[config.mk]
export PLATFORM = asap7
export DESIGN_NAME = fpusqr_wb_queue
export DESIGN_NICKNAME = d
export VERILOG_FILES = /design/src/rtl/fpusqr_wb_queue.sv
export SDC_FILE = /design/constraint.sdc
export NUM_CORES = 1
export LEC_CHECK = 0
export ABC_AREA = 1
export BUFFER_PORTS_ARGS = -buffer_cell BUFx4_ASAP7_75t_R
export CAP_MARGIN = 10
export CORE_MARGIN = 1.2
export CORE_UTILIZATION = 35
export CORNER = BC
export CTS_CLUSTER_DIAMETER = 5
export DETAILED_ROUTE_END_ITERATION = 16
export SLEW_MARGIN = 10
export SYNTH_ARGS = -nofsm -noshare
export SYNTH_HDL_FRONTEND = slang
export SYNTH_SLANG_ARGS = --single-unit
[constraint.sdc]
# times in ps, capacitances in fF
create_clock -name clk -period 185 [get_ports clk]
set_input_delay 18.5 -clock clk [delete_from_list [all_inputs] [get_ports clk]]
set_output_delay 18.5 -clock clk [all_outputs]
set_load 1 [all_outputs]
[src/rtl/fpusqr_wb_queue.sv]
// Writeback staging FIFO behind the FP sqrt/divide unit: buffers alternate-port
// results and replays them in order whenever the shared FP writeback slot is idle.
module fpusqr_wb_queue #(
  parameter int DEPTH      = 4,
  parameter int SIMD_WIDTH = 68
) (
  input  logic                         clk,
  input  logic                         rst,
  input  logic                         except,
  input  logic [3:0]                   in_en,
  input  logic [9:0]                   in_II,
  input  logic [12:0]                  in_op,
  input  logic [8:0]                   in_reg,
  input  logic [8:0]                   in_sreg,
  input  logic                         in_wen,
  input  logic [16+SIMD_WIDTH-1:0]     in_dataF,
  input  logic [SIMD_WIDTH-1:0]        in_dataV,
  input  logic                         wb_busy,
  output logic [3:0]                   out_en,
  output logic [9:0]                   out_II,
  output logic [12:0]                  out_op,
  output logic [8:0]                   out_reg,
  output logic [8:0]                   out_sreg,
  output logic                         out_wen,
  output logic [16+SIMD_WIDTH-1:0]     out_dataF,
  output logic [SIMD_WIDTH-1:0]        out_dataV,
  output logic                         pause,
  output logic [$clog2(DEPTH):0]       count,
  output logic                         ovf
);

  localparam int AW = $clog2(DEPTH);
  localparam int CW = AW + 1;
  localparam int FW = 16 + SIMD_WIDTH;
  localparam int EW = 4 + 10 + 13 + 9 + 9 + 1 + FW + SIMD_WIDTH;
  localparam logic [CW-1:0] FULL_CNT  = CW'(DEPTH);
  localparam logic [CW-1:0] PAUSE_CNT = CW'(DEPTH - 1);

  logic [EW-1:0]   entry_mem [DEPTH];
  logic [AW-1:0]   head_reg, tail_reg;
  logic [CW-1:0]   count_reg;
  logic            ovf_reg;
  logic [3:0]      out_en_reg;
  logic [9:0]      out_II_reg;
  logic [12:0]     out_op_reg;
  logic [8:0]      out_reg_reg, out_sreg_reg;
  logic            out_wen_reg;
  logic [FW-1:0]   out_dataF_reg;
  logic [SIMD_WIDTH-1:0] out_dataV_reg;

  logic            push_req, pop, push_ok, drop;
  logic [EW-1:0]   wr_word, rd_word;

  logic [3:0]      rd_en;
  logic [9:0]      rd_II;
  logic [12:0]     rd_op;
  logic [8:0]      rd_reg, rd_sreg;
  logic            rd_wen;
  logic [FW-1:0]   rd_dataF;
  logic [SIMD_WIDTH-1:0] rd_dataV;

  assign push_req = (in_en != 4'h0) && !except;
  assign pop      = (count_reg != '0) && !wb_busy && !except;
  // A full queue still accepts a push when an entry leaves in the same cycle.
  assign push_ok  = push_req && ((count_reg != FULL_CNT) || pop);
  assign drop     = push_req && !push_ok;

  assign wr_word = {in_en, in_II, in_op, in_reg, in_sreg, in_wen, in_dataF, in_dataV};
  assign rd_word = entry_mem[head_reg];
  assign {rd_en, rd_II, rd_op, rd_reg, rd_sreg, rd_wen, rd_dataF, rd_dataV} = rd_word;

  always_ff @(posedge clk) begin
    if (push_ok) begin
      entry_mem[tail_reg] <= wr_word;
    end
  end

  always_ff @(posedge clk) begin
    if (rst) begin
      head_reg      <= '0;
      tail_reg      <= '0;
      count_reg     <= '0;
      ovf_reg       <= 1'b0;
      out_en_reg    <= '0;
      out_II_reg    <= '0;
      out_op_reg    <= '0;
      out_reg_reg   <= '0;
      out_sreg_reg  <= '0;
      out_wen_reg   <= 1'b0;
      out_dataF_reg <= '0;
      out_dataV_reg <= '0;
    end else if (except) begin
      head_reg    <= '0;
      tail_reg    <= '0;
      count_reg   <= '0;
      out_en_reg  <= '0;
      out_wen_reg <= 1'b0;
    end else begin
      if (push_ok) begin
        tail_reg <= tail_reg + AW'(1);
      end
      if (pop) begin
        head_reg      <= head_reg + AW'(1);
        out_en_reg    <= rd_en;
        out_II_reg    <= rd_II;
        out_op_reg    <= rd_op;
        out_reg_reg   <= rd_reg;
        out_sreg_reg  <= rd_sreg;
        out_wen_reg   <= rd_wen;
        out_dataF_reg <= rd_dataF;
        out_dataV_reg <= rd_dataV;
      end else begin
        out_en_reg  <= '0;
        out_wen_reg <= 1'b0;
      end
      if (push_ok && !pop) begin
        count_reg <= count_reg + CW'(1);
      end else if (pop && !push_ok) begin
        count_reg <= count_reg - CW'(1);
      end
      if (drop) begin
        ovf_reg <= 1'b1;
      end
    end
  end

  assign out_en    = out_en_reg;
  assign out_II    = out_II_reg;
  assign out_op    = out_op_reg;
  assign out_reg   = out_reg_reg;
  assign out_sreg  = out_sreg_reg;
  assign out_wen   = out_wen_reg;
  assign out_dataF = out_dataF_reg;
  assign out_dataV = out_dataV_reg;
  assign count     = count_reg;
  assign ovf       = ovf_reg;
  // Leaves room for the one push already in flight when upstream sees pause.
  assign pause     = (count_reg >= PAUSE_CNT);

endmodule

[asap7_excerpts/config.mk]
# Some lines of asap7/config.mk
# The design's config.mk overrides what is set with ?=.
export DONT_USE_CELLS          = *x1p*_ASAP7* *xp*_ASAP7*
export DONT_USE_CELLS          += SDF* ICG*
export PLACE_DENSITY ?= 0.60
export MIN_ROUTING_LAYER       ?= M2
export MIN_CLK_ROUTING_LAYER   ?= M4
export MAX_ROUTING_LAYER       ?= M7
[asap7_excerpts/tech.lef]
# Some lines of asap7/lef/asap7_tech_1x_201209.lef
LAYER M2
  TYPE ROUTING ;
  DIRECTION HORIZONTAL ;
  WIDTH 0.018 ;
  PITCH 0.045 0.036 ;
END M2
LAYER M3
  TYPE ROUTING ;
  DIRECTION VERTICAL ;
  PITCH 0.036 ;
  WIDTH 0.018 ;
END M3
LAYER M4
  TYPE ROUTING ;
  DIRECTION HORIZONTAL ;
  PITCH 0.048 ;
  WIDTH 0.024 ;
END M4
LAYER M5
  TYPE ROUTING ;
  DIRECTION VERTICAL ;
  PITCH 0.048 ;
  WIDTH 0.024 ;
END M5
LAYER M6
  TYPE ROUTING ;
  DIRECTION HORIZONTAL ;
  PITCH 0.064 ;
  WIDTH 0.032 ;
END M6
LAYER M7
  TYPE ROUTING ;
  DIRECTION VERTICAL ;
  PITCH 0.064 ;
  WIDTH 0.032 ;
  TYPE ROUTING ;
  DIRECTION VERTICAL ;
END M7
# Some lines of asap7/lef/asap7sc7p5t_28_R_1x_220121a.lef
SITE asap7sc7p5t
  CLASS CORE ;
  SIZE 0.054 BY 0.270 ;
END asap7sc7p5t
[asap7_excerpts/setRC.tcl]
# Some lines of asap7/setRC.tcl
# Resistance in kohm and capacitance in fF, per um of wire. Final timing uses extracted values instead.
set_layer_rc -layer M2 -resistance 4.62311E-02 -capacitance 1.84542E-01
set_layer_rc -layer M3 -resistance 3.63251E-02 -capacitance 1.53955E-01
set_layer_rc -layer M4 -resistance 2.03083E-02 -capacitance 1.89434E-01
set_layer_rc -layer M5 -resistance 1.93005E-02 -capacitance 1.71593E-01
set_layer_rc -layer M6 -resistance 1.18619E-02 -capacitance 1.76146E-01
set_layer_rc -layer M7 -resistance 1.25311E-02 -capacitance 1.47030E-01
set_wire_rc -signal -resistance 3.23151E-02 -capacitance 1.73323E-01
set_wire_rc -clock -resistance 5.13971E-02 -capacitance 1.44549E-01
[asap7_excerpts/cells.lib]
/* Excerpt of the cell library that the flow read, with its values unchanged. It holds, for a
   selection of cell families, the type with the most instances after synthesis. It also covers part
   of the worst setup path after layout. Delay tables are given for some arcs of that path. Of an
   arc's conditions, only those that set its delay on the path are kept. The other tables are
   samples, cut to their first index points. All files have the units and conditions of the first.
   Everything else is left out. */
/* asap7/lib/NLDM/asap7sc7p5t_AO_RVT_FF_nldm_211120.lib.gz */
library (asap7sc7p5t_AO_RVT_FF_nldm_211120) {
  delay_model : table_lookup;
  capacitive_load_unit (1,ff);
  leakage_power_unit : "1pW";
  time_unit : "1ps";
  voltage_unit : "1V";
  input_threshold_pct_fall : 50;
  input_threshold_pct_rise : 50;
  nom_temperature : 0;
  nom_voltage : 0.77;
  output_threshold_pct_fall : 50;
  output_threshold_pct_rise : 50;
  slew_lower_threshold_pct_fall : 10;
  slew_lower_threshold_pct_rise : 10;
  slew_upper_threshold_pct_fall : 90;
  slew_upper_threshold_pct_rise : 90;
  operating_conditions (PVT_0P77V_0C) {
    process : 1;
    temperature : 0;
    voltage : 0.77;
  }
  cell (AO21x1_ASAP7_75t_R) {
    area : 0.08748;
    leakage_power () {
      value : 82.0151;
    }
    pin (Y) {
      direction : output;
      function : "(A1 * A2) + (B)";
      max_capacitance : 46.08;
    }
    pin (A1) {
      direction : input;
      capacitance : 0.620008;
    }
    pin (A2) {
      direction : input;
      capacitance : 0.634173;
    }
    pin (B) {
      direction : input;
      capacitance : 0.634463;
    }
  }
}
/* asap7/lib/NLDM/asap7sc7p5t_OA_RVT_FF_nldm_211120.lib.gz */
library (asap7sc7p5t_OA_RVT_FF_nldm_211120) {
  lu_table_template (delay_template_7x7_x1) {
    variable_1 : input_net_transition;
    variable_2 : total_output_net_capacitance;
  }
  cell (OA21x2_ASAP7_75t_R) {
    area : 0.10206;
    leakage_power () {
      value : 118.393;
    }
    pin (Y) {
      direction : output;
      function : "(A1 * B) + (A2 * B)";
      max_capacitance : 92.16;
      timing () {
        related_pin : "B";
        timing_sense : positive_unate;
        timing_type : combinational;
        when : "(A1 * !A2)";
        cell_rise (delay_template_7x7_x1) {
          index_1 ("5, 10, 20, 40, 80, 160, 320");
          index_2 ("1.44, 2.88, 5.76, 11.52, 23.04, 46.08, 92.16");
          values ( \
            "16.2206, 18.7715, 23.1502, 31.1067, 46.4611, 76.8978, 137.659", \
            "17.1387, 19.688, 24.067, 32.0298, 47.3849, 77.8255, 138.587", \
            "18.9316, 21.4773, 25.8598, 33.8223, 49.1643, 79.6105, 140.368", \
            "21.713, 24.3251, 28.7729, 36.8195, 52.1936, 82.6403, 143.418", \
            "25.7161, 28.3808, 32.8934, 40.9589, 56.4464, 86.9932, 147.727", \
            "31.0501, 33.8855, 38.5195, 46.6284, 62.1785, 92.6434, 153.608", \
            "37.5161, 40.666, 45.6937, 54.1401, 69.7116, 100.244, 161.192" \
          );
        }
      }
    }
    pin (A1) {
      direction : input;
      capacitance : 0.618357;
    }
    pin (A2) {
      direction : input;
      capacitance : 0.64849;
    }
    pin (B) {
      direction : input;
      capacitance : 0.636321;
    }
  }
}
/* asap7/lib/NLDM/asap7sc7p5t_SIMPLE_RVT_FF_nldm_211120.lib.gz */
library (asap7sc7p5t_SIMPLE_RVT_FF_nldm_250407) {
  lu_table_template (delay_template_7x7) {
    variable_1 : input_net_transition;
    variable_2 : total_output_net_capacitance;
  }
  cell (NAND2x1_ASAP7_75t_R) {
    area : 0.08748;
    cell_leakage_power : 73.0228;
    leakage_power () {
      value : 73.0228;
    }
    pin (Y) {
      direction : output;
      function : "(!A) + (!B)";
      max_capacitance : 46.08;
    }
    pin (A) {
      direction : input;
      capacitance : 1.07898;
    }
    pin (B) {
      direction : input;
      capacitance : 1.08055;
    }
  }
  cell (NAND2x2_ASAP7_75t_R) {
    area : 0.1458;
    pin (Y) {
      direction : output;
      function : "(!A) + (!B)";
      max_capacitance : 92.16;
      timing () {
        related_pin : "B";
        timing_sense : negative_unate;
        timing_type : combinational;
        cell_fall (delay_template_7x7) {
          index_1 ("5, 10, 20, 40, 80, 160, 320");
          index_2 ("1.44, 2.88, 5.76, 11.52, 23.04, 46.08, 92.16");
          values ( \
            "5.19586, 6.74077, 9.7204, 15.5943, 27.2733, 50.5912, 97.2108", \
            "6.33679, 8.18775, 11.2237, 17.1119, 28.8092, 52.1383, 98.758", \
            "7.66387, 10.1078, 13.9841, 20.1783, 31.9038, 55.2383, 101.869", \
            "9.16517, 12.4305, 17.5801, 25.558, 38.0818, 61.4642, 108.167", \
            "10.6479, 14.888, 21.7986, 32.4248, 48.6971, 73.8867, 120.57", \
            "11.4928, 17.1735, 26.2761, 40.5253, 62.1803, 94.8745, 145.462", \
            "10.3385, 17.9382, 30.049, 48.7805, 77.8976, 121.511, 187.362" \
          );
        }
      }
    }
    pin (A) {
      direction : input;
      capacitance : 2.09909;
    }
    pin (B) {
      direction : input;
      capacitance : 2.22176;
    }
  }
  cell (NOR2x2_ASAP7_75t_R) {
    area : 0.1458;
    pin (Y) {
      direction : output;
      function : "(!A * !B)";
      max_capacitance : 92.16;
      timing () {
        related_pin : "B";
        timing_sense : negative_unate;
        timing_type : combinational;
        cell_fall (delay_template_7x7) {
          index_1 ("5, 10, 20, 40, 80, 160, 320");
          index_2 ("1.44, 2.88, 5.76, 11.52, 23.04, 46.08, 92.16");
          values ( \
            "5.86813, 7.70801, 11.1926, 17.9782, 31.4243, 58.2218, 111.784", \
            "7.20706, 9.18673, 12.7118, 19.545, 33.0224, 59.8424, 113.377", \
            "8.93499, 11.553, 15.7468, 22.679, 36.2024, 63.0602, 116.682", \
            "11.2469, 14.6501, 20.1329, 28.7236, 42.6161, 69.531, 123.135", \
            "14.3224, 18.793, 26.023, 37.358, 54.6758, 82.4575, 136.105", \
            "18.4472, 24.3319, 33.7411, 48.7668, 71.5415, 106.529, 162.142", \
            "23.7494, 31.6237, 44.0818, 63.6772, 93.9787, 140.067, 210.148" \
          );
        }
      }
    }
    pin (A) {
      direction : input;
      capacitance : 2.10831;
    }
    pin (B) {
      direction : input;
      capacitance : 2.22658;
    }
  }
}
/* asap7/lib/NLDM/asap7sc7p5t_SEQ_RVT_FF_nldm_220123.lib */
library (asap7sc7p5t_SEQ_RVT_FF_nldm_220123) {
  power_lut_template (passive_power_template_7x1) {
    variable_1 : input_transition_time;
  }
  cell (DFFHQNx1_ASAP7_75t_R) {
    area : 0.2916;
    leakage_power () {
      value : 150.698;
    }
    pin (QN) {
      direction : output;
      function : "IQN";
      max_capacitance : 46.08;
    }
    pin (CLK) {
      direction : input;
      capacitance : 0.52201;
      internal_power () {
        when : "(!D * !QN)";
        fall_power (passive_power_template_7x1) {
          index_1 ("5, 10, 20");
          values ( \
            "0.729938, 0.724046, 0.718802" \
          );
        }
      }
    }
    pin (D) {
      direction : input;
      capacitance : 0.62135;
    }
    ff (IQN,IQNN) {
      clocked_on : "CLK";
      next_state : "!D";
    }
  }
}
**After elaboration in Yosys (flattened, before gate mapping)**

Memories as Yosys holds them, arrays and structs flattened. A register that Yosys moved wholly into a read port is not among the register bits.
Index checks and enable logic that the tools add are counted.

- Bitwise logic cells: 2
- Multiplexer cells: 6
- Reduce and logical (&&, ||, !) cells: 19
- Magnitude comparators: 1
- Eq/ne operators: 1
- Add/subtract/negate cells: 4

Operators with widths:

| cell | count |
|---|---|
| $logic_and A1 B1 Y1 | 7 |
| $mux W3 | 2 |
| $add A2 B1 Y2 const B | 2 |
| $logic_not A1 Y1 | 4 |
| $mux W2 | 2 |
| $reduce_and A2 Y1 | 2 |
| $reduce_bool A4 Y1 | 1 |
| $add A3 B1 Y3 const B | 1 |
| $ge A3 B2 Y1 const B | 1 |
| $ne A3 B3 Y1 const B | 1 |
| $reduce_bool A3 Y1 | 1 |
| $reduce_or A3 Y1 | 1 |
| $sub A3 B1 Y3 const B | 1 |
| $mux W1 | 2 |
| $not A1 Y1 | 2 |
| $reduce_bool A2 Y1 | 1 |
| $reduce_or A2 Y1 | 1 |
| $logic_or A1 B1 Y1 | 1 |

- Bits in registers: 206
- Memories: 1
- Memory bits (writable): 792
- Word-level logic and storage cells: 46
- Output and inout bits: 203

Memory list:

| name | words | bits a word | read ports | clocked after Yosys merged registers in | wr ports | RTL line | RTL |
|---|---|---|---|---|---|---|---|
| entry_mem | 4 | 198 | 1 | 1 | 1 | 39 | `logic [EW-1:0] entry_mem [DEPTH];` |

**Logic depth before layout (Yosys ltp)**

- Word-level depth: 9
- Depth in mapped cells: 10
- Depth with buffers taken out: 8

**Least setup slack after synthesis**

No wires, ideal clock.

- Path kind: register to register
- Start point: reg count_reg[0] (netlist: count[0])
- End point: mem entry_mem[2][152] (netlist bit)
- Data required time: 169.9 ps
- Path slack: -25.5 ps
- Buffers on the path: 2
- Setup time: 15.1 ps
- Stages on the path, launching flop included: 11
- Data arrival time: 195.4 ps
- Path through: DFFHQNx1 -> NAND2x2 -> NOR2x2 -> NAND2x2 -> NAND2x2 -> INVx3 -> NAND2x2 -> BUFx3 -> BUFx4f -> NAND2x1 -> OA21x2

- Longest elaborated chain between the ends: 7

Ends and longest elaborated chain:

| what | RTL line | RTL |
|---|---|---|
| start: declaration | 41 | `logic [CW-1:0] count_reg;` |
| start signal: assignment | 117 | `count_reg <= count_reg + CW'(1);` |
| start signal: assignment | 119 | `count_reg <= count_reg - CW'(1);` |
| $reduce_bool A3 Y1 | 63 | `assign pop = (count_reg != '0) && !wb_busy && !except;` |
| $logic_and A1 B1 Y1 (2 in a row) | 63 |  |
| $logic_or A1 B1 Y1 (*) | 65 | `assign push_ok = push_req && ((count_reg != FULL_CNT) \|\| pop);` |
| $logic_and A1 B1 Y1 (*) | 65 |  |
| $mux W1 (*) | 73 | `if (push_ok) begin` |
| $mux W1 (not written as such) (*) | 74 | `entry_mem[tail_reg] <= wr_word;` |
| end: declaration | 39 |  |

Mark *: on every way between the ends. The rest lies on a longest branch, timed or not.

**Final worst setup path**

- Start point: reg count_reg[0] (netlist: count[0])
- End point: mem entry_mem[0][102] (netlist bit)

Same word-level chain as after synthesis.

**Cells and area after synthesis, for the excerpt's cell types**

Cells by type:

| cell type | count | area (um2) |
|---|---|---|
| DFFHQNx1 | 1000 | 291.600 |
| OA21x2 | 841 | 85.832 |
| AO21x1 | 792 | 69.284 |
| NAND2x1 | 788 | 68.934 |
| NAND2x2 | 7 | 1.021 |
| NOR2x2 | 1 | 0.146 |
| types not in the excerpt (20) | 1614 | 137.256 |
| total | 5043 | 654.073 |

**Worst setup path after layout, arc by arc**

Extracted parasitics: loads include the wires, and delays are computed at the effective capacitance, not at the whole load.

- Path kind: register to register
- Launch clock arrival: 92.5 ps

Arc by arc:

| cell type | arc | edge in and out | input wire delay (ps) | input slew (ps) | fanout | load capacitance (fF) | arc delay (ps) | output arrival (ps) |
|---|---|---|---|---|---|---|---|---|
| DFFHQNx1 | CLK to QN | rise to fall | 0.0 | 9.1 | 2 | 2.94 | 42.9 | 135.4 |
| NAND2x2 | A to Y | fall to rise | 0.2 | 25.4 | 2 | 3.02 | 16.1 | 151.8 |
| NOR2x2 | B to Y | rise to fall | 0.2 | 17.9 | 2 | 3.00 | 11.1 | 163.1 |
| NAND2x2 | B to Y | fall to rise | 0.2 | 12.6 | 2 | 3.05 | 10.9 | 174.3 |
| NAND2x2 | B to Y | rise to fall | 0.3 | 14.8 | 2 | 3.41 | 9.6 | 184.3 |
| INVx4 | A to Y | fall to rise | 0.3 | 13.1 | 5 | 9.88 | 11.6 | 196.1 |
| NAND2x2 | B to Y | rise to fall | 1.4 | 19.8 | 3 | 4.10 | 11.4 | 208.9 |
| BUFx6f | A to Y | fall to fall | 0.9 | 16.2 | 10 | 16.76 | 18.1 | 227.9 |
| BUFx12f | A to Y | fall to fall | 8.7 | 33.0 | 8 | 19.97 | 20.4 | 257.0 |
| BUFx12f | A to Y | fall to fall | 10.7 | 36.4 | 8 | 12.25 | 21.9 | 289.6 |
| NAND2x2 | B to Y | fall to rise | 1.8 | 12.3 | 1 | 0.69 | 7.2 | 298.6 |
| OA21x2 | B to Y | rise to rise | 0.1 | 11.7 | 1 | 0.70 | 16.1 | 314.8 |

- Data arrival time: 314.9 ps
- Data required time: 257.9 ps
- Path slack: -57.0 ps

==> results_dict.tcl <==
set metrics [dict create \
    clock_latency_ps 93 \
    pwr-share-comb_pct 14.4 \
    vias_per_cell 7.09 \
    layout.nets 7125 \
    critPathMaxFanout 10 \
    cp.depth 11 \
    reg2reg_from "count[0]$_SDFFE_PP0P_" \
    yosys.area.top_type "DFFHQNx1" \
    io_pins 405 \
    hold_depth 7 \
    die_w_um 45.6 \
    syn_avg_cell_area_um2 0.130 \
    design.die.area_um2 2080 \
    crit_top_cell "NAND2x2" \
    place_hpwl_mm 11.4 \
    power_leakage_nw 715 \
    cp.arrival_ps 315 \
    grt_first_pass_wirelength_mm 27.2 \
    htree_levels 4 \
    synth_fp_nets 5245 \
    timing.final.crit_share_pct 131 \
    slowest_stage "DFFHQNx1" \
    postRouteAntennaNets 0 \
    setup_ws_ps -57.0 \
    switching_power_mw 7.56 \
    worstSetupPathType "flip-flop to flip-flop" \
    fmax_mhz 4130 \
    fin_util_pct 51.0 \
    rows 159 \
    pwr-share-clk_pct 53.3 \
    slowest_delay_ps 43 \
    setup_viol 1003 \
    r2r_slack_ps -57 \
    synth_seq_cells 1000 \
    yosysMostFrequentCell "DFFHQNx1" \
    netlist_instances 5043 \
    synthArstFlopShare_pct 0 \
    swShare_pct 22.1 \
    hp-class "input pin to flip-flop" \
    reg2reg_depth 11 \
    ys_seq_area_share_pct 44.6 \
    layout-drive-gt1-share_pct 51.6 \
    ys_types 26 \
    critPathRequiredTime_ps 258 \
    grt_pass1_vias 48100 \
    coreArea_um2 1850 \
    hold_viol_final 0 \
    routedWlPerCell_um 2.48 \
    io_buffers 404 \
    synthTopCellsByArea "DFFHQNx1, OA21x2, AO21x1" \
    vdd_drop_max_uv 24000 \
    power_density_nw_per_um2 36200 \
    crit_path_end_kind "flip-flop" \
    place.gp.congestion 0.552 \
    cts.sinks 1000 \
    grt_max_degree 51 \
    drv_cap 0 \
    grt_overflow_total 0 \
    cts_max_path_buffers 3 \
    p_total_mw 34.2 \
    largest_reg_flops 792 \
    worstMarginPinSlew_ps 122 \
    clk_pin_slew_ps 9 \
    finalCriticalPeriod_ps 242 \
    yosys_warnings 1 \
    drc 0 \
    drv_slew 0 \
    netlist.area_leader.share_pct 44.6 \
    relSlewSlack_pct 61.8 \
    areaGrowthSynthToFinish_pct 44.4 \
    initial_core_util_pct 35.3 \
    wirelength_mm 18.5 \
    die_h_um 45.6 \
    synth_area_um2 654 \
    cts_tree "done" \
    synth_common_cells "DFFHQNx1, OA21x2, AO21x1" \
    hp-start "in_dataF[16]" \
    startpoint_type "flip-flop" \
    cp.buffers_inverters 4 \
    drtPass1Iterations 4 \
    crit_family "buffers and inverters" \
    violations "negative setup slack" \
    fin_tns_setup_ps -38173 \
    placed_area_um2 717 \
    crit_chain "NAND2x2, NOR2x2, NAND2x2, NAND2x2, INVx4, NAND2x2, BUFx6f, BUFx12f, BUFx12f, NAND2x2, OA21x2" \
    grt_usage_pct 10.1 \
    cts_root_buf "BUFx16f" \
    num_antenna_cells 0 \
    rsz0062_at_grt "yes" \
    drtIter0Drc 753 \
    power_frac_seq_pct 32.2 \
    cts_buffers 150 \
    synth_ff_type "DFFHQNx1" \
    internal-power_mw 26.6 \
    stdcell_area_um2 944 \
    fin_skew_ps 13.6 \
    outcome "complete, but fails checks" \
    r2r-end "entry_mem[0][102]$_DFFE_PP_" \
    hold_path_end "entry_mem[1][84]$_DFFE_PP_" \
    via_count 52800 \
]
worst max-delay path by stage:
stage	from	end	slack [ps]
floorplan	count[1]$_SDFFE_PP0P_	entry_mem[2][100]$_DFFE_PP_	-18
global placement	count[1]$_SDFFE_PP0P_	entry_mem[1][164]$_DFFE_PP_	-39
detailed placement	count[1]$_SDFFE_PP0P_	entry_mem[2][53]$_DFFE_PP_	-40
CTS	count[1]$_SDFFE_PP0P_	entry_mem[2][58]$_DFFE_PP_	-50
global route	count[0]$_SDFFE_PP0P_	entry_mem[0][106]$_DFFE_PP_	-62
finish	count[0]$_SDFFE_PP0P_	entry_mem[0][102]$_DFFE_PP_	-57
routing by layer:
layer  vias up  wire (um)  share of wire (%)  global-route usage, %
M1       20500          -                  -                      -
M2       29000       7330                 40                   24.0
M3        2756       8990                 49                   20.6
M4         500       1640                8.9                   2.69
M5           8        512                2.8                   2.17
M6           0          2              0.011                0.00876
M7           -          0                  0                      0
power by group through the flow:
stage / Combinational [mW] / Sequential (mW) / Clock, mW
3_5_place_dp: 3.95 / 11.1 / 0
3_3_place_gp: 3.93 / 11.1 / 0
2_1_floorplan: 3.28 / 11.0 / 0
4_1_cts: 4.75 / 11.0 / 18.3
5_1_grt: 5.13 / 11.1 / 18.7
6_report: 4.92 / 11.0 / 18.2
final cells by class:
class / instances / area, um^2
inverter: 412 / 18.3
timing repair buffer: 2155 / 210
sequential: 1000 / 292
clock buffer: 213 / 81.2
clock inverter: 64 / 10.1
multi-input combinational: 3204 / 321
fill: 8192 / 908
tap: 398 / 11.6
logic make-up (layout without fill, tap and decap cells):
| logic type | after synthesis | after routing | share of synthesized area, % |
|---|---|---|---|
| and+or+nand+nor | 1216 | 1216 | 17.3 |
| buffers and inverters | 839 | 2844 | 8.08 |
| DFF | 1000 | 1000 | 44.6 |
| AOI/OAI and AO/OA | 1988 | 1988 | 30.1 |
per-stage QoR:
step	cells	hold slack [ps]	setup slack [ps]
floorplan	5043	24.1	-17.7
global placement	5797	43.6	-39.3
detailed placement	5797	43.7	-40.4
CTS	7362	-63.2	-49.7
global route	7446	5.47	-61.9
finish	7446	15.7	-57.0
worst min-delay path, cell delays in order:
cell,delay [ps]
BUFx2,11
BUFx2,13
BUFx2,13
BUFx4,17
BUFx2,13
BUFx2,16
OA21x2,17
cells in the final DEF, fill, tap and decap left out, types with 4 or more instances in the layout:
| cell | netlist | final |
|---|---|---|
| AND2x2 | 149 | 149 |
| AND3x1 | 6 | 6 |
| AO21x1 | 792 | 792 |
| AOI21x1 | 7 | 7 |
| BUFx12 | 0 | 18 |
| BUFx12f | 0 | 125 |
| BUFx16f | 0 | 5 |
| BUFx2 | 314 | 1243 |
| BUFx24 | 0 | 171 |
| BUFx3 | 63 | 177 |
| BUFx4 | 7 | 430 |
| BUFx4f | 15 | 29 |
| BUFx6f | 22 | 166 |
| CKINVDCx12 | 0 | 4 |
| CKINVDCx5p33 | 0 | 7 |
| CKINVDCx6p67 | 0 | 4 |
| DFFHQNx1 | 1000 | 996 |
| DFFHQNx3 | 0 | 4 |
| INVx1 | 409 | 403 |
| INVx3 | 1 | 23 |
| INVx5 | 0 | 7 |
| INVx6 | 0 | 17 |
| INVx8 | 0 | 6 |
| NAND2x1 | 788 | 596 |
| NAND2x2 | 7 | 199 |
| NOR2x1 | 64 | 64 |
| NOR3x1 | 51 | 50 |
| OA21x2 | 841 | 841 |
| OAI21x1 | 343 | 343 |
| OR4x1 | 146 | 146 |
what timing repair did:
item	in CTS	in global routing
gates cloned	35	39
pin swaps	12	29
hold buffers	1226	5
endpoints found under the setup margin	1196	1150
endpoints found under the hold margin	904	4
resized for setup	260	287
setup buffers	27	50
Power figures use the tool's default switching activity.
